File: src/rtl/rs232_byte_fifo_pkg.sv
// Shared definitions for the RS-232 byte FIFO: default widths and the
// state encodings of the input and output handshake FSMs.
package rs232_pkg;

  localparam int RS232_DATA_W          = 8;
  localparam int RS232_FIFO_DEPTH_LOG2 = 4;

  // Input handshake FSM: waiting for a request, or holding the acknowledge.
  typedef logic [0:0] in_state_t;
  localparam in_state_t IN_IDLE = 1'b0;
  localparam in_state_t IN_ACK  = 1'b1;

  // Output handshake FSM: loading a byte, presenting it, waiting for ack release.
  typedef logic [1:0] out_state_t;
  localparam out_state_t OUT_IDLE = 2'd0;
  localparam out_state_t OUT_REQ  = 2'd1;
  localparam out_state_t OUT_WAIT = 2'd2;

endpackage

File: src/rtl/rs232_byte_fifo_if.sv
// Producer/consumer handshake bundle of the byte FIFO. The slave modport is
// the FIFO's own view; the master modport is the view of the surrounding logic.
interface rs232_byte_fifo_if
  import rs232_pkg::*;
#(
  parameter int P_WIDTH      = RS232_DATA_W,
  parameter int P_DEPTH_LOG2 = RS232_FIFO_DEPTH_LOG2
);

  logic [P_WIDTH-1:0]    in_data;
  logic                  in_req;
  logic                  in_ack;
  logic [P_WIDTH-1:0]    out_data;
  logic                  out_req;
  logic                  out_ack;
  logic [P_DEPTH_LOG2:0] count;
  logic                  full;
  logic                  empty;

  modport master (
    output in_data, in_req, out_ack,
    input  in_ack, out_data, out_req, count, full, empty
  );

  modport slave (
    input  in_data, in_req, out_ack,
    output in_ack, out_data, out_req, count, full, empty
  );

endinterface

File: src/rtl/rs232_fifo_ram.sv
// Simple dual-port storage for the byte FIFO: synchronous write, registered
// read. The read register doubles as the presented output byte, so it only
// loads when a read is issued and otherwise holds its value.
module rs232_fifo_ram
  import rs232_pkg::*;
#(
  parameter int P_WIDTH      = RS232_DATA_W,
  parameter int P_DEPTH_LOG2 = RS232_FIFO_DEPTH_LOG2
) (
  input  logic                    clk,
  input  logic                    rst_n,
  input  logic                    wr_en,
  input  logic [P_DEPTH_LOG2-1:0] wr_addr,
  input  logic [P_WIDTH-1:0]      wr_data,
  input  logic                    rd_en,
  input  logic [P_DEPTH_LOG2-1:0] rd_addr,
  output logic [P_WIDTH-1:0]      rd_data
);

  localparam int DEPTH = 1 << P_DEPTH_LOG2;

  logic [P_WIDTH-1:0] mem [0:DEPTH-1];
  logic [P_WIDTH-1:0] rd_data_reg;

  // Storage write; the array itself carries no reset so it maps onto RAM.
  always_ff @(posedge clk) begin
    if (wr_en) begin
      mem[wr_addr] <= wr_data;
    end
  end

  // Registered read, held between reads so a presented byte never changes.
  always_ff @(posedge clk or negedge rst_n) begin
    if (!rst_n) begin
      rd_data_reg <= '0;
    end else if (rd_en) begin
      rd_data_reg <= mem[rd_addr];
    end
  end

  assign rd_data = rd_data_reg;

endmodule

File: src/rtl/rs232_byte_fifo.sv
// Elastic byte buffer between the serial receiver and its consumer. Bytes
// enter on a four-phase req/ack port and leave, in order, on an identical
// port. Pointers carry one extra wrap bit so occupancy is a plain subtraction.
module rs232_byte_fifo
  import rs232_pkg::*;
#(
  parameter int P_WIDTH      = RS232_DATA_W,
  parameter int P_DEPTH_LOG2 = RS232_FIFO_DEPTH_LOG2
) (
  input logic              clk,
  input logic              rst_n,
  rs232_byte_fifo_if.slave bus
);

  localparam int DEPTH = 1 << P_DEPTH_LOG2;

  typedef logic [P_DEPTH_LOG2:0] ptr_t;

  in_state_t  in_state_reg, in_state_next;
  out_state_t out_state_reg, out_state_next;
  ptr_t       wr_ptr_reg, wr_ptr_next;
  ptr_t       rd_ptr_reg, rd_ptr_next;
  ptr_t       count_reg, count_next;
  logic       full_reg, full_next;
  logic       empty_reg, empty_next;
  logic       in_ack_reg, in_ack_next;
  logic       out_req_reg, out_req_next;
  logic       push, pop, load;

  // Transfer events of this cycle and the resulting pointers and flags.
  always_comb begin
    push        = (in_state_reg == IN_IDLE) && bus.in_req && !full_reg;
    pop         = (out_state_reg == OUT_REQ) && bus.out_ack;
    load        = (out_state_reg == OUT_IDLE) && !empty_reg;
    wr_ptr_next = wr_ptr_reg + ptr_t'(push);
    rd_ptr_next = rd_ptr_reg + ptr_t'(pop);
    count_next  = wr_ptr_next - rd_ptr_next;
    full_next   = (count_next == ptr_t'(DEPTH));
    empty_next  = (count_next == '0);
  end

  // Input handshake: acknowledge a request once the byte is stored, then
  // wait for the producer to drop its request.
  always_comb begin
    in_state_next = in_state_reg;
    in_ack_next   = in_ack_reg;
    case (in_state_reg)
      IN_IDLE: begin
        if (push) begin
          in_state_next = IN_ACK;
          in_ack_next   = 1'b1;
        end
      end
      default: begin
        if (!bus.in_req) begin
          in_state_next = IN_IDLE;
          in_ack_next   = 1'b0;
        end
      end
    endcase
  end

  // Output handshake: the RAM read issued in OUT_IDLE lands in the output
  // register on the same edge that raises out_req.
  always_comb begin
    out_state_next = out_state_reg;
    out_req_next   = out_req_reg;
    case (out_state_reg)
      OUT_IDLE: begin
        if (load) begin
          out_state_next = OUT_REQ;
          out_req_next   = 1'b1;
        end
      end
      OUT_REQ: begin
        if (bus.out_ack) begin
          out_state_next = OUT_WAIT;
          out_req_next   = 1'b0;
        end
      end
      OUT_WAIT: begin
        if (!bus.out_ack) begin
          out_state_next = OUT_IDLE;
        end
      end
      default: begin
        out_state_next = OUT_IDLE;
        out_req_next   = 1'b0;
      end
    endcase
  end

  // State, pointer and flag registers; reset discards any in-flight data.
  always_ff @(posedge clk or negedge rst_n) begin
    if (!rst_n) begin
      in_state_reg  <= IN_IDLE;
      out_state_reg <= OUT_IDLE;
      wr_ptr_reg    <= '0;
      rd_ptr_reg    <= '0;
      count_reg     <= '0;
      full_reg      <= 1'b0;
      empty_reg     <= 1'b1;
      in_ack_reg    <= 1'b0;
      out_req_reg   <= 1'b0;
    end else begin
      in_state_reg  <= in_state_next;
      out_state_reg <= out_state_next;
      wr_ptr_reg    <= wr_ptr_next;
      rd_ptr_reg    <= rd_ptr_next;
      count_reg     <= count_next;
      full_reg      <= full_next;
      empty_reg     <= empty_next;
      in_ack_reg    <= in_ack_next;
      out_req_reg   <= out_req_next;
    end
  end

  rs232_fifo_ram #(
    .P_WIDTH      (P_WIDTH),
    .P_DEPTH_LOG2 (P_DEPTH_LOG2)
  ) u_ram (
    .clk     (clk),
    .rst_n   (rst_n),
    .wr_en   (push),
    .wr_addr (wr_ptr_reg[P_DEPTH_LOG2-1:0]),
    .wr_data (bus.in_data),
    .rd_en   (load),
    .rd_addr (rd_ptr_reg[P_DEPTH_LOG2-1:0]),
    .rd_data (bus.out_data)
  );

  assign bus.in_ack  = in_ack_reg;
  assign bus.out_req = out_req_reg;
  assign bus.count   = count_reg;
  assign bus.full    = full_reg;
  assign bus.empty   = empty_reg;

endmodule
File: src/flat_wrapper.sv
// flat-port wrapper written by rule: the top's interface ports become plain ports
module rs232_byte_fifo_flat import rs232_pkg::*;
#(
  parameter int P_WIDTH      = RS232_DATA_W,
  parameter int P_DEPTH_LOG2 = RS232_FIFO_DEPTH_LOG2
)
  (clk, rst_n, bus_in_data, bus_in_req, bus_out_ack, bus_in_ack, bus_out_data, bus_out_req, bus_count, bus_full, bus_empty);
  rs232_byte_fifo_if #(.P_WIDTH(P_WIDTH), .P_DEPTH_LOG2(P_DEPTH_LOG2)) bus_i ();
  input logic clk;
  input logic rst_n;
  input wire logic [$bits(bus_i.in_data)-1:0] bus_in_data;
  input wire logic [$bits(bus_i.in_req)-1:0] bus_in_req;
  input wire logic [$bits(bus_i.out_ack)-1:0] bus_out_ack;
  output wire logic [$bits(bus_i.in_ack)-1:0] bus_in_ack;
  output wire logic [$bits(bus_i.out_data)-1:0] bus_out_data;
  output wire logic [$bits(bus_i.out_req)-1:0] bus_out_req;
  output wire logic [$bits(bus_i.count)-1:0] bus_count;
  output wire logic [$bits(bus_i.full)-1:0] bus_full;
  output wire logic [$bits(bus_i.empty)-1:0] bus_empty;
  assign bus_i.in_data = bus_in_data;
  assign bus_i.in_req = bus_in_req;
  assign bus_i.out_ack = bus_out_ack;
  assign bus_in_ack = bus_i.in_ack;
  assign bus_out_data = bus_i.out_data;
  assign bus_out_req = bus_i.out_req;
  assign bus_count = bus_i.count;
  assign bus_full = bus_i.full;
  assign bus_empty = bus_i.empty;
  rs232_byte_fifo #(.P_WIDTH(P_WIDTH), .P_DEPTH_LOG2(P_DEPTH_LOG2)) u_core (.clk(clk), .rst_n(rst_n), .bus(bus_i));
endmodule
File: config.mk
export PLATFORM = asap7
export DESIGN_NAME = rs232_byte_fifo_flat
export DESIGN_NICKNAME = d
export VERILOG_FILES = /design/src/rtl/rs232_byte_fifo_pkg.sv /design/src/rtl/rs232_byte_fifo_if.sv /design/src/rtl/rs232_fifo_ram.sv /design/src/rtl/rs232_byte_fifo.sv /design/src/flat_wrapper.sv
export SDC_FILE = /design/constraint.sdc
export NUM_CORES = 1
export LEC_CHECK = 0
export ABC_AREA = 1
export BUFFER_PORTS_ARGS = -buffer_cell BUFx2_ASAP7_75t_R
export CORE_ASPECT_RATIO = 1.2
export CORE_MARGIN = 1
export CORE_UTILIZATION = 30
export CORNER = BC
export DETAILED_ROUTE_END_ITERATION = 16
export GPL_ROUTABILITY_DRIVEN = 0
export SLEW_MARGIN = 20
export SYNTH_ARGS = -nofsm -noshare
export SYNTH_HDL_FRONTEND = slang
export SYNTH_SLANG_ARGS = --single-unit
File: constraint.sdc
# times in ps, capacitances in fF
create_clock -name clk -period 373 [get_ports clk]
set_clock_uncertainty 20 [all_clocks]
set_input_delay 18.65 -clock clk [delete_from_list [all_inputs] [get_ports clk]]
set_output_delay 18.65 -clock clk [all_outputs]
set_load 1 [all_outputs]
==> results by group, run 1 <==
Status
  • Status: complete, no violations

Global routing
  • Tot GR Track Use: 6.39%
  • Vias in the first global route: 6459
  • First-pass GRT wire length: 3.54 mm
  • GRT overflow: 0
  • Pin count of the biggest net entering global routing: 65

Die
  • I/O pins: 29
  • Core area: 361 sq um
  • Die Width: 19.4 microns
  • Die Footprint: 445 sq um
  • Die height: 22.9 microns
  • Cell row count: 77
  • Starting Density: 30.2%

Worst hold path
  • Type of the worst min-delay path: primary input to register
  • Hold Path Cell Cnt: 6

Synth
  • Xor-xnor portion of the synthesized cell area: 2.20%
  • Synth warnings: 1
  • Area share of the largest cell type after synthesis: 34.2%
  • Sequential fraction of the synthesis area: 44.6%
  • Simple-gate share of the synthesized area: 18.6%
  • Synthesized area per cell: 0.132 sq um
  • Largest family of logic cells by synthesized area: compound AO/OA/AOI/OAI gates
  • Ys async rst share: 19.0%
  • Synth Register Bits: 158
  • Yosys top cell by area: DFFHQNx1
  • Synth Instances: 827
  • Compound-gate portion of the synthesized area: 27.8%
  • Synth area leaders: DFFHQNx1 (34%), OA21x2 (13%), AO21x1 (12%), DFFASRHQNx1 (10%), NAND2x1 (10%)
  • Adder-Cell Fraction of Synth Area: 0.374%
  • Count of cell types in the netlist: 28
  • Main synth FF type: DFFHQNx1
  • Mapped Area: 109 sq um

Final layout
  • Multi-input gate area: 53.5 sq um
  • Final non-filler cell total: 1075
  • Filler cell count: 1683
  • Inserted Diodes: 0
  • Area Overhead vs Synth: 11.9%
  • Layout Nets: 924
  • Fin util: 33.8%
  • Number of flip-flops under the largest register name: 128
  • Final Cell Area: 122 sq um
  • Share of layout cells above drive strength 1: 30.9%
  • Leading cell type in the layout, fill and taps excluded: AO21x1
  • Sequential standard cell area: 48.7 sq um
  • Most frequent cells in the layout: AO21x1 (144), OA21x2 (135), NAND2x1 (128), DFFHQNx1 (128), BUFx2 (78)

Clock tree
  • Clk sinks: 158
  • CTS buffer count: 17
  • Clock Latency Late Sink: 63 ps
  • Clock transition at the registers of the reported paths: 12 ps
  • Max clock buf depth: 2
  • H-tree lvl count: 4
  • Root Buffer: BUFx4
  • CTS tree: done

STA
  • Slew margin rel.: 51.7%
  • Final Setup Violations: 0
  • Slew @ Worst Pin: 155 ps
  • Slew Viols, Final: 0
  • Final min period: 305 ps
  • Hold slack: 3.44 ps
  • Max Fclk: 3.28 GHz
  • Fin Setup TNS: 0 ps
  • Unrepaired setup endpoints after global routing: no
  • Final Hold Vio Count: 0
  • Fin worst setup slack: 68.4 ps
  • Period utilisation layout: 81.7%

Placed design
  • PortBufs: 28
  • Cell area after placement: 114 sq um
  • Pre-CTS WS: 72.6 ps
  • DP Cell Count: 995
  • HPWL after detailed placement: 1.36 mm

Power
  • Sw frac: 35.8%
  • Pint: 2.37 mW
  • Pwr dens: 30200 nW/um^2
  • Sequential Power Share: 36.6%
  • Total Power: 3.69 mW
  • Leakage power: 67.8 nW
  • Switch Pwr: 1.32 mW
  • Max VDD drop: 7.52 mV
  • Clk pwr share: 15.0%
  • Comb pwr share: 48.5%

Detailed routing
  • DRC Markers: 0
  • Wl on M2: 967 microns
  • TritonRoute pass-1 iters: 3
  • M4 Wirelength: 124 microns
  • M3 routed wirelength: 1.17 mm
  • Vias: 7161
  • Iter 0 DRT Violations: 139
  • Routed Antenna Nets: 0
  • DR vias/cell: 6.66
  • WL final: 2.30 mm
  • Wirelength per Cell: 2.14 microns

Critical path
  • Slowest stage cell, crit path: DFFASRHQNx1
  • Kind of end point of the critical path: register
  • Crit-path max cell delay: 58 ps
  • Critical-path cell list: NAND3x2 -> NOR2x2 -> XOR2x2 -> INVx1 -> FAx1 -> FAx1 -> INVx1 -> AND3x1 -> OAI21x1 -> NOR2x1
  • Critical path class: register to register
  • Worst path required time: 400 ps
  • Cell depth of the worst flop-to-flop path: 10
  • Worst-path maximum fanout: 4
  • Worst EP arrival: 332 ps
  • Setup crit start kind: register

Job
  • Max-capacitance violation count: 0
-- cell type report --
cell class / count / share of cell area, %
sequential: 158 / 39.9
inverter: 71 / 2.61
tie: 30 / 1.07
clock inverter: 10 / 0.656
tap: 154 / 3.67
multi-input combinational: 546 / 43.8
timing repair buffer: 86 / 5.23
clock buffer: 20 / 3.11
-- power groups by stage --
stage | Clock [mW] | Sequential (mW) | Combinational (mW)
after global routing | 0.576 | 1.36 | 1.87
after detailed placement | 0 | 1.37 | 1.76
after global placement | 0 | 1.37 | 1.75
after CTS | 0.557 | 1.35 | 1.79
after floorplan | 0 | 1.35 | 1.58
final | 0.552 | 1.35 | 1.79
-- Yosys cell counts, types with 12 or more instances --
library cell	n
OA21x2	135
INVx1	65
AO21x1	144
NAND2x1	128
BUFx2	49
DFFASRHQNx1	30
XOR2x2	12
DFFHQNx1	128
OAI21x1	15
NOR2x1	67
-- worst max-delay path, delay by kind of cell (launching register included) --
kind | cells | cell delay, ps
AOI/OAI and AO/OA | 1 | 14
xor gates and xnor gates | 1 | 30
adders and majority gates | 2 | 75
buffers and inverters | 2 | 21
DFF | 1 | 58
and+or+nand+nor | 4 | 70
-- cells by family (layout without fill, tap and decap cells) --
| kind of cell | after synthesis | in the layout |
|---|---|---|
| compound gates | 310 | 310 |
| xor+xnor | 15 | 15 |
| fa+ha+maj | 2 | 2 |
| buf+inv | 122 | 187 |
| flops | 158 | 158 |
| other cells | 1 | 30 |
| simple gates | 219 | 219 |
-- final timing paths --
path,from,end,slack (ps)
max,u_core.out_state_reg[1]$_DFFE_PN0P_,u_core.bus.full$_DFF_PN0_,68
min,bus_in_data[2],u_core.u_ram.mem[4][2]$_DFFE_PP_,3
max reg2reg,u_core.out_state_reg[1]$_DFFE_PN0P_,u_core.bus.full$_DFF_PN0_,68
min reg2reg,u_core.u_ram.rd_data[4]$_DFFE_PN0P_,u_core.u_ram.rd_data[4]$_DFFE_PN0P_,23
max in group asynchronous,rst_n,u_core.bus.empty$_DFF_PN1_,276
min in group asynchronous,rst_n,u_core.bus.count[4]$_DFF_PN0_,8
-- metal layers --
layer  track usage [%]  vias up  part of all wire, %
M7                   0        -                    0
M6                   0        0                    0
M5                1.54        0                  1.6
M4                1.27       25                  5.4
M3                13.5      258                   51
M2                14.6     4040                   42
M1                   -     2838                    -
-- repair_timing --
action	CTS	global route
hold buffers	50	0
setup buffers	0	0
resized for setup	0	0
setup endpoints to repair	0	0
hold endpoints to repair	173	0
Power figures use the tool's default switching activity.
==> run 2, diff against run 1 <==
==> constraint.sdc (replaced) <==
# times in ps, capacitances in fF
create_clock -name clk -period 280 [get_ports clk]
set_clock_uncertainty 20 [all_clocks]
set_input_delay 14 -clock clk [delete_from_list [all_inputs] [get_ports clk]]
set_output_delay 14 -clock clk [all_outputs]
set_load 1 [all_outputs]
==> run 2 against run 1 <==
Against the previous run: hold slack got worse by 1.9 ps; register-to-register slack got worse by 67 ps; largest power group unchanged; setup slack got worse by 67 ps; cell area up 4.3%; critical path depth unchanged; global-route usage fell by 0.21 points; sequential power rose by 32%; critical path type unchanged; cell count rose by 4.3%.
==> results by group, run 2 (same netlist as run 1, synthesis figures left out) <==
Die
  • I/O pins: 29 (unchanged)
  • Starting Density: 30.2% (unchanged)
  • Die Footprint: 445 sq um (unchanged)
  • Die Width: 19.4 microns (unchanged)
  • Die height: 22.9 microns (unchanged)
  • Core area: 361 sq um (unchanged)
  • Cell row count: 77 (unchanged)

Detailed routing
  • Vias: 7266 (+1.5%)
  • Wirelength per Cell: 1.97 microns (-7.7%)
  • Iter 0 DRT Violations: 147 (+5.8%)
  • M4 Wirelength: 114 microns (-8.1%)
  • TritonRoute pass-1 iters: 4 (+1)
  • Wl on M2: 944 microns (-2.4%)
  • DR vias/cell: 6.48 (-2.7%)
  • WL final: 2.21 mm (-3.7%)
  • Routed Antenna Nets: 0 (unchanged)
  • DRC Markers: 0 (unchanged)
  • M3 routed wirelength: 1.11 mm (-4.7%)
  • Highest routed metal layer: M5

STA
  • Final Hold Vio Count: 0 (unchanged)
  • Hold slack: 1.57 ps (-1.87 ps)
  • Period utilisation layout: 99.5% (+18 points)
  • Fin Setup TNS: 0 ps (unchanged)
  • Slew Viols, Final: 0 (unchanged)
  • Max Fclk: 3.59 GHz (+9.4%)
  • Fin worst setup slack: 1.51 ps (-66.8 ps)
  • Slew margin rel.: 68.6% (+17 points)
  • Slew @ Worst Pin: 100 ps (-54.3 ps)
  • Final min period: 278 ps (-26.2 ps)
  • Unrepaired setup endpoints after global routing: yes
  • Final Setup Violations: 0 (unchanged)

Clock tree
  • Clock Latency Late Sink: 65 ps (about the same)
  • Clk sinks: 158 (unchanged)
  • H-tree lvl count: 4 (unchanged)
  • CTS tree: done
  • Root Buffer: BUFx4
  • Clock transition at the registers of the reported paths: 12 ps (about the same)
  • Max clock buf depth: 2 (unchanged)
  • CTS buffer count: 17 (unchanged)

Power
  • Comb pwr share: 49.0% (+0.5 points)
  • Sequential Power Share: 34.9% (-1.7 points)
  • Total Power: 5.12 mW (+39%)
  • Switch Pwr: 1.80 mW (+36%)
  • Clk pwr share: 16.1% (+1.1 points)
  • Max VDD drop: 9.85 mV (+31%)
  • Sw frac: 35.2% (-0.62 points)
  • Leakage power: 73.4 nW (+8.2%)
  • Pwr dens: 40100 nW/um^2 (+33%)
  • Pint: 3.32 mW (+40%)

Critical path
  • Critical-path cell list: NAND3x2 -> NOR2x2 -> XOR2x2 -> INVx2 -> FAx1 -> FAx1 -> INVx1 -> AND3x1 -> OAI21x1 -> NOR2x1
  • Setup crit start kind: register
  • Worst-path maximum fanout: 3 (-1)
  • Most frequent cell on the critical path: FAx1
  • Crit-path max cell delay: 51 ps (-7 ps)
  • Kind of end point of the critical path: register
  • Critical path class: register to register
  • Slowest stage cell, crit path: DFFASRHQNx1
  • Worst path required time: 308 ps (-92 ps)
  • Worst EP arrival: 306 ps (-25 ps)
  • R2R setup slack: 2 ps (-67 ps)

Global routing
  • GRT overflow: 0 (unchanged)
  • Tot GR Track Use: 6.18% (-0.21 points)
  • Pin count of the biggest net entering global routing: 38 (-42%)
  • Vias in the first global route: 6593 (+2.1%)
  • First-pass GRT wire length: 3.46 mm (-2.5%)

Final layout
  • Final non-filler cell total: 1121 (+4.3%)
  • Most frequent cells in the layout: AO21x1 (144), OA21x2 (135), DFFHQNx1 (128)
  • Inserted Diodes: 0 (unchanged)
  • Layout Nets: 968 (+4.8%)
  • Final Cell Area: 127 sq um (+4.3%)
  • Fin util: 35.3% (+1.5 points)
  • Number of flip-flops under the largest register name: 128 (unchanged)
  • Leading cell type in the layout, fill and taps excluded: AO21x1
  • Area Overhead vs Synth: 16.7%
  • Share of layout cells above drive strength 1: 34.6% (+3.7 points)

Job
  • Max-capacitance violation count: 0 (unchanged)

Worst hold path
  • Type of the worst min-delay path: primary input to asynchronous set/reset pin

Placed design
  • Pre-CTS WS: -6.34 ps (-78.9 ps)
  • DP Cell Count: 1028 (+3.3%)
  • HPWL after detailed placement: 1.40 mm (+3.1%)
  • Cell area after placement: 117 sq um (+2.7%)
  • PortBufs: 28 (unchanged)

Status
  • Status: complete, no violations
==> run 2: critical path, delay by kind of cell (launching register included) <==
family | cells | cell delay [ps]
flip-flops | 1 | 51
AO/OA/AOI/OAI | 1 | 14
XOR/XNOR | 1 | 28
adder cells (fa/ha/maj) | 2 | 71
AND/OR/NAND/NOR | 4 | 62
buffers and inverters | 2 | 17
==> run 2: what timing repair did <==
| action | CTS | global route |
|---|---|---|
| setup endpoints to repair | 3 | 11 |
| pin swaps | 6 | 3 |
| hold buffers | 56 | 0 |
| gates resized for setup | 2 | 3 |
| hold endpoints to repair | 172 | 0 |
| setup buffers | 4 | 1 |
==> run 2: layout make-up <==
class / count / area [sq um]
Clock inverter: 9 / 1.25
Fill cell: 1726 / 234
Sequential cell: 158 / 48.7
Clock buffer: 23 / 4.53
Multi-Input combinational cell: 546 / 53.6
Tie cell: 30 / 1.31
Inverter: 71 / 3.27
Tap cell: 154 / 4.49
Timing Repair Buffer: 130 / 10.3
==> run 2: routing by layer <==
metal | vias to the layer above | global-route usage, %
M1 | 2928 | -
M2 | 4053 | 14.4
M3 | 253 | 12.7
M4 | 32 | 1.22
M5 | 0 | 1.65
M6 | 0 | 0
M7 | - | 0
==> run 2: power groups by stage <==
stage	combinational [mW]	clock, mW	sequential (mW)
after detailed placement	2.43	0	1.81
after CTS	2.51	0.834	1.79
final	2.51	0.826	1.78
after global placement	2.43	0	1.82
after floorplan	2.11	0	1.79
after global routing	2.62	0.862	1.81
==> run 2: path summary, 6_finish.rpt <==
kind                                                      from                                  end  cells after the start
setup reg to reg           u_core.out_state_reg[1]$_DFFE_PN0P_            u_core.bus.full$_DFF_PN0_                     10
min in group clk                                bus_in_data[3]     u_core.u_ram.mem[9][3]$_DFFE_PP_                      5
hold reg to reg            u_core.u_ram.rd_data[4]$_DFFE_PN0P_  u_core.u_ram.rd_data[4]$_DFFE_PN0P_                      1
max in group asynchronous                                rst_n           u_core.bus.empty$_DFF_PN1_                      6
hold / removal                                           rst_n        u_core.bus.count[3]$_DFF_PN0_                      6
setup / recovery           u_core.out_state_reg[1]$_DFFE_PN0P_            u_core.bus.full$_DFF_PN0_                     10
==> run 3, diff against run 2 <==
--- a/config.mk
+++ b/config.mk
@@ -5,7 +5,7 @@
 export SDC_FILE = /design/constraint.sdc
 export NUM_CORES = 1
 export LEC_CHECK = 0
-export ABC_AREA = 1
+export ABC_AREA = 0
 export BUFFER_PORTS_ARGS = -buffer_cell BUFx2_ASAP7_75t_R
 export CORE_ASPECT_RATIO = 1.2
 export CORE_MARGIN = 1
==> run 3 against run 2 <==
Against the previous run: the flow now finishes with violations (setup timing); routed wire length grew 2.7%; via count about the same; synthesized cell count up 1.8%; register-to-register slack worse by 18 ps; utilization fell by 0.28 points; setup slack worse by 18 ps; critical path depth is 4 lower; power is 4.5% higher; hold slack better by 0.52 ps; critical endpoint is now u_core.u_ram.rd_data[3]$_DFFE_PN0P_; highest routed layer unchanged.
==> results by group, run 3 <==
Status
  • Status: complete, but fails checks
  • Violated checks: setup timing

Synth
  • Sequential fraction of the synthesis area: 44.9% (+0.31 points)
  • Synth Instances: 842 (+1.8%)
  • Synth warnings: 1 (unchanged)
  • Xor-xnor portion of the synthesized cell area: 2.39% (+0.19 points)
  • Mapped Area: 108 sq um (-0.68%)
  • Synth Register Bits: 158 (unchanged)
  • Most frequent cell after synthesis: DFFHQNx1
  • Compound-gate portion of the synthesized area: 22.2% (-5.6 points)
  • Synthesized area per cell: 0.129 sq um (-2.5%)
  • Ys async rst share: 19.0% (unchanged)
  • Largest family of logic cells by synthesized area: compound AO/OA/AOI/OAI gates
  • Top cells by count, synth: DFFHQNx1 (128), AO21x1 (105), INVx1 (98)
  • Synth area leaders: DFFHQNx1 (34%), DFFASRHQNx1 (10%), AO21x1 (8.5%), NAND2x1 (7.7%), OA211x2 (6.9%)
  • Yosys top cell by area: DFFHQNx1
  • Area share of the largest cell type after synthesis: 34.4% (+0.23 points)
  • Main synth FF type: DFFHQNx1
  • Simple-gate share of the synthesized area: 21.0% (+2.4 points)
  • Count of cell types in the netlist: 34 (+21%)
  • Adder-Cell Fraction of Synth Area: 0.618% (+0.24 points)

Placed design
  • PortBufs: 28 (unchanged)
  • Cell area after placement: 114 sq um (-2.5%)
  • Pre-CTS WS: 2.90 ps (+9.25 ps)
  • HPWL after detailed placement: 1.43 mm (+2.6%)

Global routing
  • Pin count of the biggest net entering global routing: 129 (+240%)
  • GRT overflow: 0 (unchanged)
  • First-pass GRT wire length: 3.42 mm (-0.93%)
  • Tot GR Track Use: 6.27% (+0.098 points)
  • Vias in the first global route: 6422 (-2.6%)

Clock tree
  • H-tree lvl count: 4 (unchanged)
  • CTS tree: done
  • Max clock buf depth: 2 (unchanged)
  • Clk sinks: 158 (unchanged)
  • Clock Latency Late Sink: 63 ps (-2 ps)
  • CTS buffer count: 17 (unchanged)
  • Clock transition at the registers of the reported paths: 12 ps (about the same)
  • Root Buffer: BUFx4

Die
  • I/O pins: 29 (unchanged)
  • Starting Density: 30.6% (+0.38 points)
  • Die Footprint: 442 sq um (-0.61%)
  • Die height: 22.8 microns (-0.31%)
  • Core area: 355 sq um (-1.9%)
  • Die Width: 19.4 microns (-0.30%)
  • Cell row count: 76 (-1.3%)

Final layout
  • Number of flip-flops under the largest register name: 128 (unchanged)
  • Layout Nets: 948 (-2.1%)
  • Inserted Diodes: 0 (unchanged)
  • Share of layout cells above drive strength 1: 32.4% (-2.3 points)
  • Final Cell Area: 124 sq um (-2.7%)
  • Leading cell type in the layout, fill and taps excluded: DFFHQNx1
  • Area Overhead vs Synth: 14.3%
  • Fin util: 35.0% (-0.28 points)
  • Most frequent cells in the layout: DFFHQNx1 (128), AO21x1 (105), INVx1 (96)

Critical path
  • Setup crit start kind: register
  • FF-to-FF End: u_core.u_ram.rd_data[3]$_DFFE_PN0P_
  • Worst EP arrival: 334 ps (+28 ps)
  • Critical path class: register to register
  • Cell depth of the worst flop-to-flop path: 6 (-4)
  • Worst path required time: 318 ps (+10 ps)
  • Worst-path maximum fanout: 128 (+125)
  • Kind of end point of the critical path: register
  • RR Startpoint: u_core.rd_ptr_reg[1]$_DFF_PN0_
  • R2R setup slack: -16 ps (-18 ps)

Detailed routing
  • M4 Wirelength: 154 microns (+35%)
  • Highest routed metal layer: M5
  • TritonRoute pass-1 iters: 3 (-1)
  • M3 routed wirelength: 1.19 mm (+7.2%)
  • DR vias/cell: 6.63 (+2.2%)
  • Wirelength per Cell: 2.07 microns (+4.9%)
  • Wl on M2: 887 microns (-6.0%)
  • Routed Antenna Nets: 0 (unchanged)
  • Iter 0 DRT Violations: 222 (+51%)
  • DRC Markers: 0 (unchanged)
  • WL final: 2.27 mm (+2.7%)
  • Vias: 7268 (+0.028%)

STA
  • Final Setup Violations: 8 (+8)
  • Fin Setup TNS: -82.8 ps (-82.8 ps)
  • Final min period: 296 ps (+17.5 ps)
  • Period utilisation layout: 106% (+6.3 points)
  • Slew @ Worst Pin: 178 ps (+78.0 ps)
  • Max Fclk: 3.38 GHz (-5.9%)
  • Slew Viols, Final: 0 (unchanged)
  • Slew margin rel.: 44.2% (-24 points)
  • Unrepaired setup endpoints after global routing: yes
  • Final Hold Vio Count: 0 (unchanged)
  • Fin worst setup slack: -16.0 ps (-17.5 ps)

Worst hold path
  • Type of the worst min-delay path: primary input to asynchronous set/reset pin

Job
  • Max-capacitance violation count: 0 (unchanged)

Power
  • Max VDD drop: 10.7 mV (+8.5%)
  • Leakage power: 73.2 nW (-0.32%)
  • Pwr dens: 43100 nW/um^2 (+7.4%)
[run 3: how the worst max path moves through the flow]
stage / cells past startpoint / slack (ps) / end / from
after floorplan: 8 / -3 / u_core.bus.full$_DFF_PN0_ / u_core.out_state_reg[0]$_DFFE_PN0P_
after global placement: 10 / 4 / u_core.bus.full$_DFF_PN0_ / u_core.rd_ptr_reg[0]$_DFF_PN0_
after detailed placement: 10 / 3 / u_core.bus.full$_DFF_PN0_ / u_core.rd_ptr_reg[0]$_DFF_PN0_
after CTS: 10 / 2 / u_core.bus.full$_DFF_PN0_ / u_core.rd_ptr_reg[0]$_DFF_PN0_
after global routing: 9 / -4 / u_core.bus.full$_DFF_PN0_ / u_core.out_state_reg[0]$_DFFE_PN0P_
final: 6 / -16 / u_core.u_ram.rd_data[3]$_DFFE_PN0P_ / u_core.rd_ptr_reg[1]$_DFF_PN0_
[run 3: kinds of logic after synthesis]
| group | Yosys count |
|---|---|
| fa+ha+maj | 4 |
| flops | 158 |
| other cells | 1 |
| simple gates | 257 |
| buf+inv | 166 |
| xor+xnor | 16 |
| compound gates | 240 |
[run 3: cell type report]
cell class                      count  area [sq um]
Sequential cell                   158          48.7
Clock inverter                      5         0.394
Clock buffer                       25          5.73
Fill cell                        1628           231
Multi-Input combinational cell    517          50.1
Tap cell                          152          4.43
Tie cell                           30          1.31
Timing Repair Buffer              111          8.97
Inverter                           99          4.37
[run 3: routing by layer]
layer	vias to the layer above	GRT usage, %
M5	0	1.40
M1	2927	-
M4	30	1.51
M6	0	0
M7	-	0
M3	291	13.4
M2	4020	14.0
[run 3: what timing repair did]
item / 4_1_cts / 5_1_grt
setup endpoints to repair: 1 / 10
cloned: 0 / 0
setup buffers: 0 / 4
hold endpoints to repair: 177 / 0
pin swaps: 1 / 8
gates resized for setup: 0 / 1
hold buffers: 47 / 0
[run 3: worst max-delay path, cell delays in order (launching register included)]
cell	delay (ps)
DFFASRHQNx1	55
BUFx24	31
OA211x2	54
OR3x1	24
AND3x1	14
OR3x1	22
OA21x2	14
[run 3: stage by stage]
step                      std cells  power [mW]  hold slack [ps]
after floorplan                 871        4.05            -31.8
after global placement         1016        4.35             10.3
after detailed placement       1016        4.36             10.3
after CTS                      1093        5.32            0.708
after global routing           1097        5.51             1.48
final                          1097        5.35             2.09
[run 3: where the power goes]
| part | leakage (nW) | internal, mW | switching [mW] |
|---|---|---|---|
| combinational | 44.9 | 1.40 | 1.14 |
| sequential | 22.5 | 1.63 | 0.255 |
| clock | 5.85 | 0.593 | 0.339 |
